**config.mk**
```make
export PLATFORM = ihp-sg13g2
export DESIGN_NAME = csa_result_accumulator
export DESIGN_NICKNAME = d
export VERILOG_FILES = /design/src/rtl/csa_result_accumulator.sv
export SDC_FILE = /design/constraint.sdc
export NUM_CORES = 1
export LEC_CHECK = 0
export ABC_CLOCK_PERIOD_IN_PS = 4150
export BUFFER_PORTS_ARGS = -buffer_cell sg13g2_buf_1
export CAP_MARGIN = 20
export CORE_ASPECT_RATIO = 0.8
export CORE_MARGIN = 24
export CORE_UTILIZATION = 40
export DETAILED_ROUTE_END_ITERATION = 6
export PLACE_DENSITY_LB_ADDON = 0.12
export SLEW_MARGIN = 20
export SYNTH_ARGS = -nofsm -noshare
export SYNTH_HDL_FRONTEND = slang
export SYNTH_SLANG_ARGS = --single-unit
```
**constraint.sdc**
```tcl
create_clock -name clk -period 4.15 [get_ports clk]
set_input_delay 0.2075 -clock clk [delete_from_list [all_inputs] [get_ports clk]]
set_output_delay 0.2075 -clock clk [all_outputs]
set_load 0.1 [all_outputs]
```
**src/rtl/csa_result_accumulator.sv**
```systemverilog
// csa_result_accumulator: collects {cout_in, sum_in} samples from the 8-bit
// carry-skip adder, sums a programmed number of them and hands the total,
// sample count and sticky overflow flag to a consumer over a valid/ready pair.
// Optional build macro: CSA_ACC_SATURATE_EN. When it is defined, the total
// clamps at all-ones on overflow. When it is undefined, the total wraps.
module csa_result_accumulator #(
  parameter int ACC_W = 16,
  parameter int LEN_W = 8
) (
  input  logic             clk,
  input  logic             rst_n,
  input  logic             start,
  input  logic [LEN_W-1:0] len,
  input  logic             in_valid,
  output logic             in_ready,
  input  logic [7:0]       sum_in,
  input  logic             cout_in,
  output logic             out_valid,
  input  logic             out_ready,
  output logic [ACC_W-1:0] total,
  output logic [LEN_W-1:0] count,
  output logic             ovf,
  output logic             busy
);

  typedef enum logic [1:0] {
    IDLE  = 2'd0,
    ACCUM = 2'd1,
    DONE  = 2'd2
  } state_t;

  state_t           state, state_nx;
  logic [ACC_W-1:0] total_q, total_nx;
  logic [LEN_W-1:0] count_q, count_nx;
  logic [LEN_W-1:0] remain_q, remain_nx;
  logic             ovf_q, ovf_nx;
  logic [ACC_W:0]   sum_ext;
  logic             carry;
  logic             launch;

  // Sample is zero-extended to ACC_W+1 bits so the top bit is the carry out.
  assign sum_ext = {1'b0, total_q} + {{(ACC_W-8){1'b0}}, cout_in, sum_in};
  assign carry   = sum_ext[ACC_W];

  // A start is honoured in IDLE, or in DONE together with the result transfer.
  assign launch = start && ((state == IDLE) || ((state == DONE) && out_ready));

  // Next-state and datapath update.
  always_comb begin
    state_nx  = state;
    total_nx  = total_q;
    count_nx  = count_q;
    remain_nx = remain_q;
    ovf_nx    = ovf_q;
    case (state)
      IDLE: ;
      ACCUM: begin
        if (in_valid) begin
`ifdef CSA_ACC_SATURATE_EN
          total_nx = (carry || ovf_q) ? '1 : sum_ext[ACC_W-1:0];
`else
          total_nx = sum_ext[ACC_W-1:0];
`endif
          ovf_nx    = ovf_q | carry;
          count_nx  = count_q + LEN_W'(1);
          remain_nx = remain_q - LEN_W'(1);
          if (remain_q == LEN_W'(1)) state_nx = DONE;
        end
      end
      DONE: begin
        if (out_ready) state_nx = IDLE;
      end
      default: state_nx = IDLE;
    endcase
    // A launch overrides the plain IDLE/DONE transitions above.
    if (launch) begin
      total_nx  = '0;
      count_nx  = '0;
      ovf_nx    = 1'b0;
      remain_nx = len;
      state_nx  = (len != '0) ? ACCUM : DONE;
    end
  end

  // State and datapath registers; reset discards any run in progress.
  always_ff @(posedge clk or negedge rst_n) begin
    if (!rst_n) begin
      state    <= IDLE;
      total_q  <= '0;
      count_q  <= '0;
      remain_q <= '0;
      ovf_q    <= 1'b0;
    end else begin
      state    <= state_nx;
      total_q  <= total_nx;
      count_q  <= count_nx;
      remain_q <= remain_nx;
      ovf_q    <= ovf_nx;
    end
  end

  // Handshake flags are pure decodes of the registered state.
  always_comb begin
    in_ready  = (state == ACCUM);
    out_valid = (state == DONE);
    busy      = (state != IDLE);
    total     = total_q;
    count     = count_q;
    ovf       = ovf_q;
  end

endmodule
```
==> qor_table.md, run 1 <==
| Group | Result | Value |
|---|---|---|
| status | Run status | finished, final reports clean |
| sta | Final Setup Violations | 0 |
| die | Total Die Area | 22,000 um^2 |
| final layout | Proportion of layout cells with a drive suffix above 1 | 2.87% |
| power and ir drop | Worst IR drop on VDD | 2.73 mV |
| sta | Max Transition Viols Final | 0 |
| power and ir drop | Power per standard cell area | 309 nW/um^2 |
| drt | Post-route ant nets | 0 |
| drt | DRC violation count after routing | 0 |
| grt | Wire length of the first global-routing pass | 13,700 um |
| sta | Final period util | 39.5% |
| drt | Metal4 wirelength from detailed routing | 102 um |
| drt | 1st-iter DRT viols | 81 |
| drt | Vias per std cell | 5.97 |
| die | Die X | 160 um |
| die | Die extent in y | 138 um |
| drt | Wire length per cell after detailed routing | 24.0 um |
| sta | Hold_ws | 144 ps |
| synthesis | List of most frequent post-synthesis cells | dfrbpq_1, nand2_1, o21ai_1 |
| synthesis | Library cells used by synthesis | 28 |
| synthesis | Post-synthesis instance area | 4010 um^2 |
| die | Area of the core | 9720 um^2 |
| final layout | # nets final | 367 |
| sta | Headroom to the max-slew limit | 82.8% |
| drt | Detailed-routing iteration count for the pre-antenna-repair pass | 4 |
| cts | Number of CTS-inserted buffers | 9 |
| place | Detail Placement HPWL | 6630 um |
| die | I/O Pins | 50 |
| grt | Remaining global-route overflow | 0 |
| synthesis | Multiplexer share of the synthesized area | 1.36% |
| synthesis | Biggest area contributors in the synthesized netlist | dfrbpq_1, o21ai_1, nand2_1, nor2_1, a21oi_1 |
| cts | Clock root cell | buf_4 |
| min path | Class of the tightest hold or removal check | primary input to flip-flop |
| final layout | Area of combinational cells with multiple inputs | 2140 um^2 |
| drt | Count of vias placed by the detailed router | 2,078 |
| cts | Number of clock sinks | 35 |
| synthesis | Post-synth top area cell | dfrbpq_1 |
| final layout | Layout-stage area growth over the synthesis result | 13.7% |
| grt | Total routing resource utilization after global routing | 5.39% |
| sta | Number of max-fanout violations in the final report | 0 |
| synthesis | Mapped Avg Cell Area | 14.4 um^2 |
| synthesis | Synthesized-area fraction occupied by and/or/nand/nor cells | 28.8% |
| power and ir drop | Design Power | 1.41 mW |
| synthesis | Main combinational cell family by area after synthesis | simple AND/OR/NAND/NOR gates |
| sta | Layout Skew | 5.91 ps |
| final layout | Total inserted antenna cells | 0 |
| drt | Routed length on Metal2 | 4170 um |
| cts | Worst-path clk slew | 40 ps |
| grt | Maximum number of pins on one net before global-route repair | 9 |
| synthesis | Syn_nets | 300 |
| synthesis | Gate count after technology mapping | 278 |
| cts | Depth of the CTS H-tree | 3 |
| sta | Number of endpoints with negative hold slack in the final report | 0 |
| critical path | Category of the most critical setup path | flip-flop to flip-flop |
| sta | Fmax | 0.611 GHz |
| sta | Transition time of the tightest slew-check pin | 432 ps |
| sta | Post-layout min period | 1640 ps |
| run | Number of max-capacitance violations reported | 0 |
| synthesis | Part of the Yosys area used for sequential elements | 42.7% |
| critical path | Arrival @ worst endpoint | 1740 ps |
| synthesis | Yosys warns | 1 |
| final layout | Area of all sequential standard cells | 1710 um^2 |
| grt | Number of global-route vias before repair | 2,194 |
| critical path | Sort of element at the end of the critical path | flip-flop |
| synthesis | Seq cells post-synth | 35 |
| cts | Buffer depth of the longest clock path | 2 |
| synthesis | Top-area cell type share of the netlist area | 42.7% |
| synthesis | Area share of xor/xnor cells in the synthesized design | 6.87% |
| place | Port-buffer cells | 49 |
| cts | Source-to-sink clock delay at the later pin of the worst-skew pair | 230 ps |
| drt | Detailed-route wire length | 8370 um |
| sta | Total Neg Setup Slack | 0 ps |
| place | Routability congestion estimate from global placement | 0.502 |
| synthesis | Compound-Gate Fraction of Synth Area | 16.4% |
| critical path | Startpoint type of the worst setup path | flip-flop |
| cts | Number of buffers added for setup after CTS | 0 |
| final layout | Fillers | 606 |
| die | Tap cells | 0 |
| die | Initial standard-cell utilization of the core | 41.3% |
| critical path | CP required | 4260 ps |
| cts | Number of buffers inserted for hold repair after clock tree synthesis | 0 |
| synthesis | Dominant cell by count in the synthesized netlist | dfrbpq_1 |
| cts | Clock tree from TritonCTS | built |
| critical path | Critical Path Fanout Max | 7 |
| cts | Post-cts sizing count | 0 |
| grt | Number of antenna violations at the first check in global routing | 0 |
| synthesis | Most common flop cell mapped by yosys | dfrbpq_1 |
| die | Site Rows | 23 |
| sta | RSZ-0062 raised after global routing | no |
| power and ir drop | Leakage component of the power | 336 nW |
| drt | Metal3 Wirelength | 4090 um |
-- report_power, final --
| part | total, mW | internal, mW | switching (mW) |
|---|---|---|---|
| sequential | 0.666 | 0.597 | 0.0690 |
| combinational | 0.574 | 0.148 | 0.425 |
| clock | 0.168 | 0.0830 | 0.0845 |
| total | 1.41 | 0.829 | 0.579 |
-- routing by layer --
layer   up-vias  global-route usage [%]  share of wire (%)
Metal3       27                    9.46                 49
Metal2      920                    12.3                 50
Metal1     1131                       -                  -
Metal4        0                  0.0808                1.2
Metal5        -                       0                  0
-- layout by cell type (no fill, tap or decap), types with 6 or more instances in the layout --
| cell type | instances |
|---|---|
| dfrbpq_1 | 35 |
| nor4_1 | 9 |
| or2_1 | 6 |
| inv_1 | 20 |
| nand2_1 | 33 |
| o21ai_1 | 33 |
| nand3_1 | 11 |
| nor2_1 | 27 |
| xnor2_1 | 9 |
| nor3_1 | 6 |
| and2_1 | 11 |
| buf_1 | 64 |
| nand2b_1 | 6 |
| a21oi_1 | 20 |
| or3_1 | 6 |
| buf_4 | 9 |
| xor2_1 | 10 |
-- through the flow --
step                      cells  setup slack, ps  util (%)  cell area (um^2)
after floorplan             278             2450         -              4010
after global placement      334             2490      45.3              4400
after global routing        348             2280      46.9              4560
after detailed placement    334             2460      45.3              4400
final                       348             2510      46.9              4560
after CTS                   348             2470      46.9              4560
-- sequential cells by signal (all words and copies together), names as in the netlist --
name / cells
count: 8
ovf: 1
remain_q: 8
state: 2
total: 16
-- path summary, 6_finish.rpt --
| path | startpoint | to | slack [ps] | cells past startpoint |
|---|---|---|---|---|
| worst max-delay path | total[2] | total[13] | 2510 | 8 |
| worst min-delay path | len[6] | remain_q[6] | 140 | 3 |
| worst max register to register | total[2] | total[13] | 2510 | 8 |
| worst min register to register | total[2] | total[2] | 300 | 1 |
| max in group asynchronous | rst_n | total[10] | 3280 | 3 |
| min in group asynchronous | rst_n | remain_q[3] | 300 | 1 |
-- cells by family (layout without fill, tap and decap cells) --
kind of cell / count (synthesis) / in the layout
compound gates: 67 / 67
buf+inv: 23 / 93
flops: 35 / 35
mux: 3 / 3
xor+xnor: 19 / 19
simple gates: 131 / 131
-- area by class of cell --
class | instances | share of cell area, %
Clock inverter | 5 | 0.597
Multi-Input combinational cell | 220 | 47.0
Clock buffer | 9 | 2.86
Inverter | 15 | 1.79
Timing Repair Buffer | 64 | 10.2
Sequential cell | 35 | 37.6
-- critical path, cell delays in order (launching register included) --
cell and delay (ps):
dfrbpq_1 200, buf_1 140, o21ai_1 80, a221oi_1 220
o21ai_1 180, a221oi_1 250, o21ai_1 200, or3_1 170
a21oi_1 70
Note: power is estimated with default switching activity, not from simulation.
==> inputs of run 2 (changes only) <==
--- a/config.mk
+++ b/config.mk
@@ -5,7 +5,7 @@
 export SDC_FILE = /design/constraint.sdc
 export NUM_CORES = 1
 export LEC_CHECK = 0
-export ABC_CLOCK_PERIOD_IN_PS = 4150
+export ABC_CLOCK_PERIOD_IN_PS = 1350
 export BUFFER_PORTS_ARGS = -buffer_cell sg13g2_buf_1
 export CAP_MARGIN = 20
 export CORE_ASPECT_RATIO = 0.8
==> constraint.sdc (replaced) <==
create_clock -name clk -period 1.35 [get_ports clk]
set_input_delay 0.0675 -clock clk [delete_from_list [all_inputs] [get_ports clk]]
set_output_delay 0.0675 -clock clk [all_outputs]
set_load 0.1 [all_outputs]
==> run 2 against run 1 <==
Against the previous run:
- the run now ends with negative setup slack unresolved
- clock-buffer cell count rose by 1
- critical endpoint unchanged
- clock power rose to 3.1 times the previous value
- clock skew rose by 2.1 ps
- critical path depth did not move
- routed wire length rose by 7.1%
- maximum frequency rose by 19%
- first-iteration DRC count rose by 44%
- design area rose by 9.3%
- via count rose by 6.9%
- sequential share of layout area fell by 2.9 points
- die area did not move
- highest routed layer unchanged
==> qor_table.md, run 2 (same netlist as run 1, synthesis figures left out) <==
| Group | Result | Value | vs previous |
|---|---|---|---|
| power and ir drop | Leakage component of the power | 314 nW | was 336 nW |
| min path | Class of the tightest hold or removal check | primary input to flip-flop | unchanged |
| critical path | Sort of element at the end of the critical path | flip-flop | unchanged |
| place | Worst setup slack after placement | -87.1 ps | was 2460 ps |
| grt | Total routing resource utilization after global routing | 5.58% | was 5.39% |
| critical path | Startpoint type of the worst setup path | flip-flop | unchanged |
| final layout | Flip-flop count of the largest register, all copies and words added | 16 | unchanged |
| sta | Fmax | 0.729 GHz | was 0.611 GHz |
| drt | Count of vias placed by the detailed router | 2,221 | was 2,078 |
| grt | Remaining global-route overflow | 0 | unchanged |
| drt | DRC violation count after routing | 0 | unchanged |
| die | Initial standard-cell utilization of the core | 41.3% | unchanged |
| grt | Number of global-route vias before repair | 2,305 | was 2,194 |
| die | I/O Pins | 50 | unchanged |
| sta | Hold_ws | 16.0 ps | was 144 ps |
| grt | Number of antenna violations at the first check in global routing | 0 | unchanged |
| final layout | Final standard cell area without fillers | 4980 um^2 | was 4560 um^2 |
| sta | Slack of the critical path | -21.6 ps | was 2510 ps |
| die | Site Rows | 23 | unchanged |
| final layout | Most common library cell in the layout ignoring fill and taps | buf_1 | unchanged |
| critical path | Category of the most critical setup path | flip-flop to flip-flop | unchanged |
| place | Routability congestion estimate from global placement | 0.494 | was 0.502 |
| die | Total Die Area | 22,000 um^2 | unchanged |
| sta | Final Setup Violations | 4 | was 0 |
| die | Die extent in y | 138 um | unchanged |
| final layout | Layout Utilization | 51.3% | was 46.9% |
| drt | Detailed-route wire length | 8960 um | was 8370 um |
| place | Standard cell area after detailed placement | 4650 um^2 | was 4400 um^2 |
| final layout | Commonest cells after routing, fill and taps aside | buf_1, o21ai_1, nand2_1 | was buf_1, dfrbpq_1, nand2_1, o21ai_1, nor2_1 |
| die | Die X | 160 um | unchanged |
| run | Number of max-capacitance violations reported | 0 | unchanged |
| power and ir drop | Power per standard cell area | 912 nW/um^2 | was 309 nW/um^2 |
| die | Area of the core | 9720 um^2 | unchanged |
| status | Run status | complete, but fails checks | was finished, final reports clean |
| final layout | # nets final | 409 | was 367 |
| drt | 1st-iter DRT viols | 117 | was 81 |
| drt | Post-route ant nets | 0 | unchanged |
| power and ir drop | Worst IR drop on VDD | 9.73 mV | was 2.73 mV |
| sta | Number of max-fanout violations in the final report | 0 | unchanged |
| sta | Max Transition Viols Final | 0 | unchanged |
| cts | Source-to-sink clock delay at the later pin of the worst-skew pair | 230 ps | about the same |
| place | Detail Placement HPWL | 7090 um | was 6630 um |
| status | Violated checks | negative setup slack |  |
| cts | Clock tree from TritonCTS | built | unchanged |
| sta | RSZ-0062 raised after global routing | yes | was no |
| drt | Detailed-routing iteration count for the pre-antenna-repair pass | 5 | was 4 |
| cts | Clock root cell | buf_4 | unchanged |
| sta | Layout Skew | 7.97 ps | was 5.91 ps |
| drt | Vias per std cell | 5.68 | was 5.97 |
| sta | Number of endpoints with negative hold slack in the final report | 0 | unchanged |
| final layout | Layout-stage area growth over the synthesis result | 24.2% | was 13.7% |
| critical path | CP required | 1450 ps | was 4260 ps |
| die | Tap cells | 0 | unchanged |
| sta | Final period util | 102% | was 39.5% |
| place | Port-buffer cells | 49 | unchanged |
| cts | Worst-path clk slew | 40 ps | about the same |
| sta | Post-layout min period | 1370 ps | was 1640 ps |
| critical path | Critical Path Fanout Max | 4 | was 7 |
| cts | Number of CTS-inserted buffers | 9 | unchanged |
| sta | Headroom to the max-slew limit | 82.7% | was 82.8% |
| grt | Maximum number of pins on one net before global-route repair | 9 | unchanged |
| sta | Transition time of the tightest slew-check pin | 435 ps | was 432 ps |
| critical path | Arrival @ worst endpoint | 1470 ps | was 1740 ps |
| drt | Wire length per cell after detailed routing | 22.9 um | was 24.0 um |
| final layout | Proportion of layout cells with a drive suffix above 1 | 8.95% | was 2.87% |
| cts | Buffer depth of the longest clock path | 2 | unchanged |
| final layout | Total inserted antenna cells | 0 | unchanged |
| cts | Depth of the CTS H-tree | 3 | unchanged |
| cts | Number of clock sinks | 35 | unchanged |
| grt | Wire length of the first global-routing pass | 14,200 um | was 13,700 um |
==> run 2: changes by cell type in the layout (fill, tap and decap cells not counted), moves of 2 or more <==
cell,before,now
buf_2,0,5
a21oi_1,20,18
nor4_2,0,2
nor2_1,27,22
nor4_1,9,7
dfrbpq_2,0,8
nor2_2,0,5
buf_1,64,100
dfrbpq_1,35,27
a21oi_2,0,2
==> run 2: where the power goes <==
part	switching, mW	internal (mW)	total [mW]
clock network	0.254	0.263	0.517
logic	1.39	0.576	1.97
registers	0.204	1.86	2.06
==> run 2: routing by layer <==
layer	vias to the layer above	routed length, um	global-route usage [%]
Metal1	1217	-	-
Metal2	974	4590	13.0
Metal3	30	4190	9.68
Metal5	-	0	0
Metal4	0	182	0
==> run 2: worst paths after layout <==
| check | depth (start not counted) | endpoint | slack [ps] | startpoint |
|---|---|---|---|---|
| setup / recovery | 8 | total[13] | -20 | total[0] |
| hold / removal | 3 | remain_q[6] | 20 | len[6] |
| setup reg to reg | 8 | total[13] | -20 | total[0] |
| hold reg to reg | 2 | remain_q[3] | 310 | remain_q[3] |
| max in group asynchronous | 2 | total[2] | 860 | rst_n |
| min in group asynchronous | 1 | total[14] | 170 | rst_n |
==> run 2: final cells by class <==
cell class              instances  area, um^2
multi-input cells             220        2200
clock buffers                  10         138
clock inverters                 5        27.2
inverters                      15        81.6
repair buffers                106         804
fillers                       598        4740
flip-flops and latches         35        1730
==> run 2: metrics by stage <==
stage,power [mW],instances,setup TNS [ps]
2_1_floorplan,3.52,278,-1150
3_3_place_gp,3.95,363,-87.0
3_5_place_dp,3.97,363,-218
4_1_cts,4.50,382,-218
5_1_grt,4.83,391,-1740
6_report,4.55,391,-45.7
==> run 2: timing repair <==
item / 4_1_cts / 5_1_grt
pin swaps: 1 / 7
setup buffers: 4 / 8
hold endpoints to repair: 0 / 1
endpoints found under the setup margin: 6 / 25
hold buffers: 0 / 1
resized for setup: 1 / 11
==> run 2: worst max-delay path, stage by stage (launching register included) <==
cell and delay, ps:
dfrbpq_2 190, nand3_1 100, a221oi_1 210, o21ai_1 140, a221oi_1 200, o21ai_1 140
buf_2 110, o21ai_1 90, a21oi_1 70
==> inputs of run 3 (changes only) <==
--- a/config.mk
+++ b/config.mk
@@ -5,7 +5,7 @@
 export SDC_FILE = /design/constraint.sdc
 export NUM_CORES = 1
 export LEC_CHECK = 0
-export ABC_CLOCK_PERIOD_IN_PS = 1350
+export ABC_CLOCK_PERIOD_IN_PS = 1300
 export BUFFER_PORTS_ARGS = -buffer_cell sg13g2_buf_1
 export CAP_MARGIN = 20
 export CORE_ASPECT_RATIO = 0.8
==> constraint.sdc (replaced) <==
create_clock -name clk -period 1.3 [get_ports clk]
set_input_delay 0.065 -clock clk [delete_from_list [all_inputs] [get_ports clk]]
set_output_delay 0.065 -clock clk [all_outputs]
set_load 0.1 [all_outputs]
==> run 3 against run 2 <==
Against the previous run:
- the flow still finishes with violations (negative setup slack)
- final cell count up 3.8%
- sequential share of layout area fell by 1.0 points
- utilization grew 1.6 points
- non-clock buffer count grew 14
- clock power increased by 6.8%
- die area stayed put
- setup slack worse by 100 ps
- largest power group is now combinational logic
- clock skew rose by 3.5 ps
- first-iteration DRC count rose by 25%
- design area up 3.1%
==> qor_table.md, run 3 (same netlist as run 1, synthesis figures left out) <==
| Group | Result | Value | vs previous |
|---|---|---|---|
| sta | Number of max-fanout violations in the final report | 0 | unchanged |
| final layout | Total inserted antenna cells | 0 | unchanged |
| cts | Worst-path clk slew | 40 ps | about the same |
| run | Number of max-capacitance violations reported | 0 | unchanged |
| final layout | # nets final | 423 | was 409 |
| drt | Vias per std cell | 5.63 | was 5.68 |
| sta | Layout Skew | 11.4 ps | was 7.97 ps |
| status | Violated checks | negative setup slack | unchanged |
| grt | Number of global-route vias before repair | 2,369 | was 2,305 |
| power and ir drop | Logic pwr share | 44.4% | was 43.3% |
| final layout | Layout Utilization | 52.8% | was 51.3% |
| grt | Maximum number of pins on one net before global-route repair | 9 | unchanged |
| drt | DRC violation count after routing | 0 | unchanged |
| die | Total Die Area | 22,000 um^2 | unchanged |
| final layout | Fillers | 591 | was 598 |
| drt | Count of vias placed by the detailed router | 2,287 | was 2,221 |
| power and ir drop | Part of the power in the clock network | 11.5% | was 11.4% |
| power and ir drop | Relative contribution of sequential cells to total power | 44.1% | was 45.3% |
| drt | 1st-iter DRT viols | 146 | was 117 |
| cts | Clock root cell | buf_4 | unchanged |
| cts | Source-to-sink clock delay at the later pin of the worst-skew pair | 230 ps | about the same |
| cts | Depth of the CTS H-tree | 3 | unchanged |
| sta | Transition time of the tightest slew-check pin | 431 ps | was 435 ps |
| cts | Number of clock sinks | 35 | unchanged |
| power and ir drop | Design Power | 4.81 mW | was 4.55 mW |
| critical path | Arrival @ worst endpoint | 1530 ps | was 1470 ps |
| grt | Total routing resource utilization after global routing | 5.65% | was 5.58% |
| place | Port-buffer cells | 49 | unchanged |
| die | Tap cells | 0 | unchanged |
| sta | Post-layout min period | 1420 ps | was 1370 ps |
| critical path | Sort of element at the end of the critical path | flip-flop | unchanged |
| sta | Max Transition Viols Final | 0 | unchanged |
| die | Die X | 160 um | unchanged |
| power and ir drop | Switching power of the nets | 1.95 mW | was 1.85 mW |
| final layout | Cell Count, Final, Fillers Out | 406 | was 391 |
| critical path | CP required | 1410 ps | was 1450 ps |
| final layout | Most common library cell in the layout ignoring fill and taps | buf_1 | unchanged |
| sta | Final Setup Violations | 9 | was 4 |
| place | Detail Placement HPWL | 6950 um | was 7090 um |
| power and ir drop | Leakage component of the power | 306 nW | was 314 nW |
| place | Number of placed instances with taps included | 373 | was 363 |
| status | Run status | complete, but fails checks | unchanged |
| final layout | Layout-stage area growth over the synthesis result | 28.0% | was 24.2% |
| die | Initial standard-cell utilization of the core | 41.3% | unchanged |
| die | Area of the core | 9720 um^2 | unchanged |
| critical path | Cell with the largest stage delay on the worst path | a221oi_1 | unchanged |
| critical path | Cell type with the highest occurrence count on the critical path | o21ai_1 | unchanged |
| critical path | Worst reg2reg setup slack | -120 ps | was -20 ps |
| critical path | Category of the most critical setup path | flip-flop to flip-flop | unchanged |
| cts | Clock tree from TritonCTS | built | unchanged |
| final layout | Proportion of layout cells with a drive suffix above 1 | 10.8% | was 8.95% |
| drt | Detailed-routing iteration count for the pre-antenna-repair pass | 4 | was 5 |
| power and ir drop | Worst IR drop on VDD | 11.4 mV | was 9.73 mV |
| critical path | Startpoint type of the worst setup path | flip-flop | unchanged |
| grt | Number of antenna violations at the first check in global routing | 0 | unchanged |
| power and ir drop | Internal power | 2.86 mW | was 2.69 mW |
| power and ir drop | Switching portion of total power | 40.5% | was 40.7% |
| cts | Number of CTS-inserted buffers | 9 | unchanged |
| drt | Post-route ant nets | 0 | unchanged |
| final layout | Commonest cells after routing, fill and taps aside | buf_1, o21ai_1, nand2_1 | unchanged |
| place | Routability congestion estimate from global placement | 0.502 | was 0.494 |
| sta | RSZ-0062 raised after global routing | yes | unchanged |
| die | Site Rows | 23 | unchanged |
| sta | Fmax | 0.703 GHz | was 0.729 GHz |
| min path | Class of the tightest hold or removal check | primary input to flip-flop | unchanged |
| die | I/O Pins | 50 | unchanged |
| drt | Wire length per cell after detailed routing | 22.1 um | was 22.9 um |
| critical path | Cells along the critical path | nand3_1, a221oi_1, o21ai_1, a221oi_1, buf_2, o21ai_1, buf_2, o21ai_1, a21oi_1 | was nand3_1, a221oi_1, o21ai_1, a221oi_1, o21ai_1, buf_2, o21ai_1, a21oi_1 |
| die | Die extent in y | 138 um | unchanged |
| sta | Slack of the critical path | -123 ps | was -21.6 ps |
| power and ir drop | Power per standard cell area | 937 nW/um^2 | was 912 nW/um^2 |
| grt | Remaining global-route overflow | 0 | unchanged |
| critical path | Critical Path Fanout Max | 4 | unchanged |
| sta | Number of endpoints with negative hold slack in the final report | 0 | unchanged |
| grt | Wire length of the first global-routing pass | 14,400 um | was 14,200 um |
| drt | Detailed-route wire length | 8950 um | was 8960 um |
| cts | Buffer depth of the longest clock path | 2 | unchanged |
| final layout | Flip-flop count of the largest register, all copies and words added | 16 | unchanged |
| sta | Final period util | 109% | was 102% |
| critical path | Largest stage delay on the critical path | 240 ps | was 210 ps |
| sta | Headroom to the max-slew limit | 82.8% | was 82.7% |
-- run 3: changes by cell type in the layout (fill, tap and decap cells not counted) --
cell | previous run | this run
nor3_1 | 5 | 4
a21oi_1 | 18 | 17
buf_1 | 100 | 109
nor2_2 | 5 | 3
dfrbpq_2 | 8 | 9
dfrbpq_1 | 27 | 26
nor4_1 | 7 | 5
a21oi_2 | 2 | 3
nor3_2 | 1 | 2
nor4_2 | 2 | 4
buf_2 | 5 | 10
buf_4 | 9 | 10
nor2_1 | 22 | 24
-- run 3: what timing repair did --
action / 4_1_cts / 5_1_grt
pin swaps: 8 / 10
endpoints found under the hold margin: 1 / 0
setup endpoints to repair: 9 / 19
setup buffers: 9 / 12
cloned: 0 / 0
hold buffers: 1 / 0
resized for setup: 6 / 8
-- run 3: worst max-delay path, delay by kind of cell (launching register included) --
family                 cells  cell delay, ps
and+or+nand+nor            1             100
buffers and inverters      2             230
AOI/OAI and AO/OA          6             790
DFF                        1             190
-- run 3: final timing paths --
check                             from           to  cells past startpoint
max                           total[0]    total[13]                      9
min reg2reg                remain_q[3]  remain_q[3]                      2
max reg2reg                   total[0]    total[13]                      9
max in group asynchronous        rst_n  remain_q[0]                      3
min in group asynchronous        rst_n     count[7]                      1
min                             len[5]  remain_q[5]                      3
-- run 3: routing by layer --
| layer | routed length [um] | global-route usage (%) | up-vias |
|---|---|---|---|
| Metal1 | - | - | 1252 |
| Metal5 | 0 | 0 | - |
| Metal3 | 4220 | 9.26 | 31 |
| Metal4 | 131 | 0 | 0 |
| Metal2 | 4600 | 13.8 | 1004 |
-- run 3: layout make-up --
class	count	area, um^2	share of cell area [%]
clock inverters	5	27.2	0.530
clock buffers	11	145	2.82
multi-input cells	220	2230	43.4
repair buffers	120	922	17.9
flip-flops and latches	35	1730	33.7
inverters	15	81.6	1.59
-- run 3: power groups by stage --
stage / Combinational, mW / Sequential, mW / Clock, mW
floorplan: 0.870 / 2.80 / 0
global placement: 2.00 / 2.14 / 0
detailed placement: 2.00 / 2.15 / 0
CTS: 2.07 / 2.12 / 0.575
global route: 2.33 / 2.17 / 0.621
finish: 2.14 / 2.12 / 0.552
-- run 3: per-stage QoR --
| step | setup slack [ps] | cell area [um^2] | TNS, ps | hold WS [ps] |
|---|---|---|---|---|
| final | -123 | 5140 | -811 | 17.7 |
| after detailed placement | -153 | 4740 | -536 | 241 |
| after global placement | -116 | 4740 | -431 | 236 |
| after floorplan | -239 | 4070 | -2220 | 161 |
| after global routing | -300 | 5140 | -2610 | 4.01 |
| after CTS | -148 | 5020 | -956 | 2.87 |
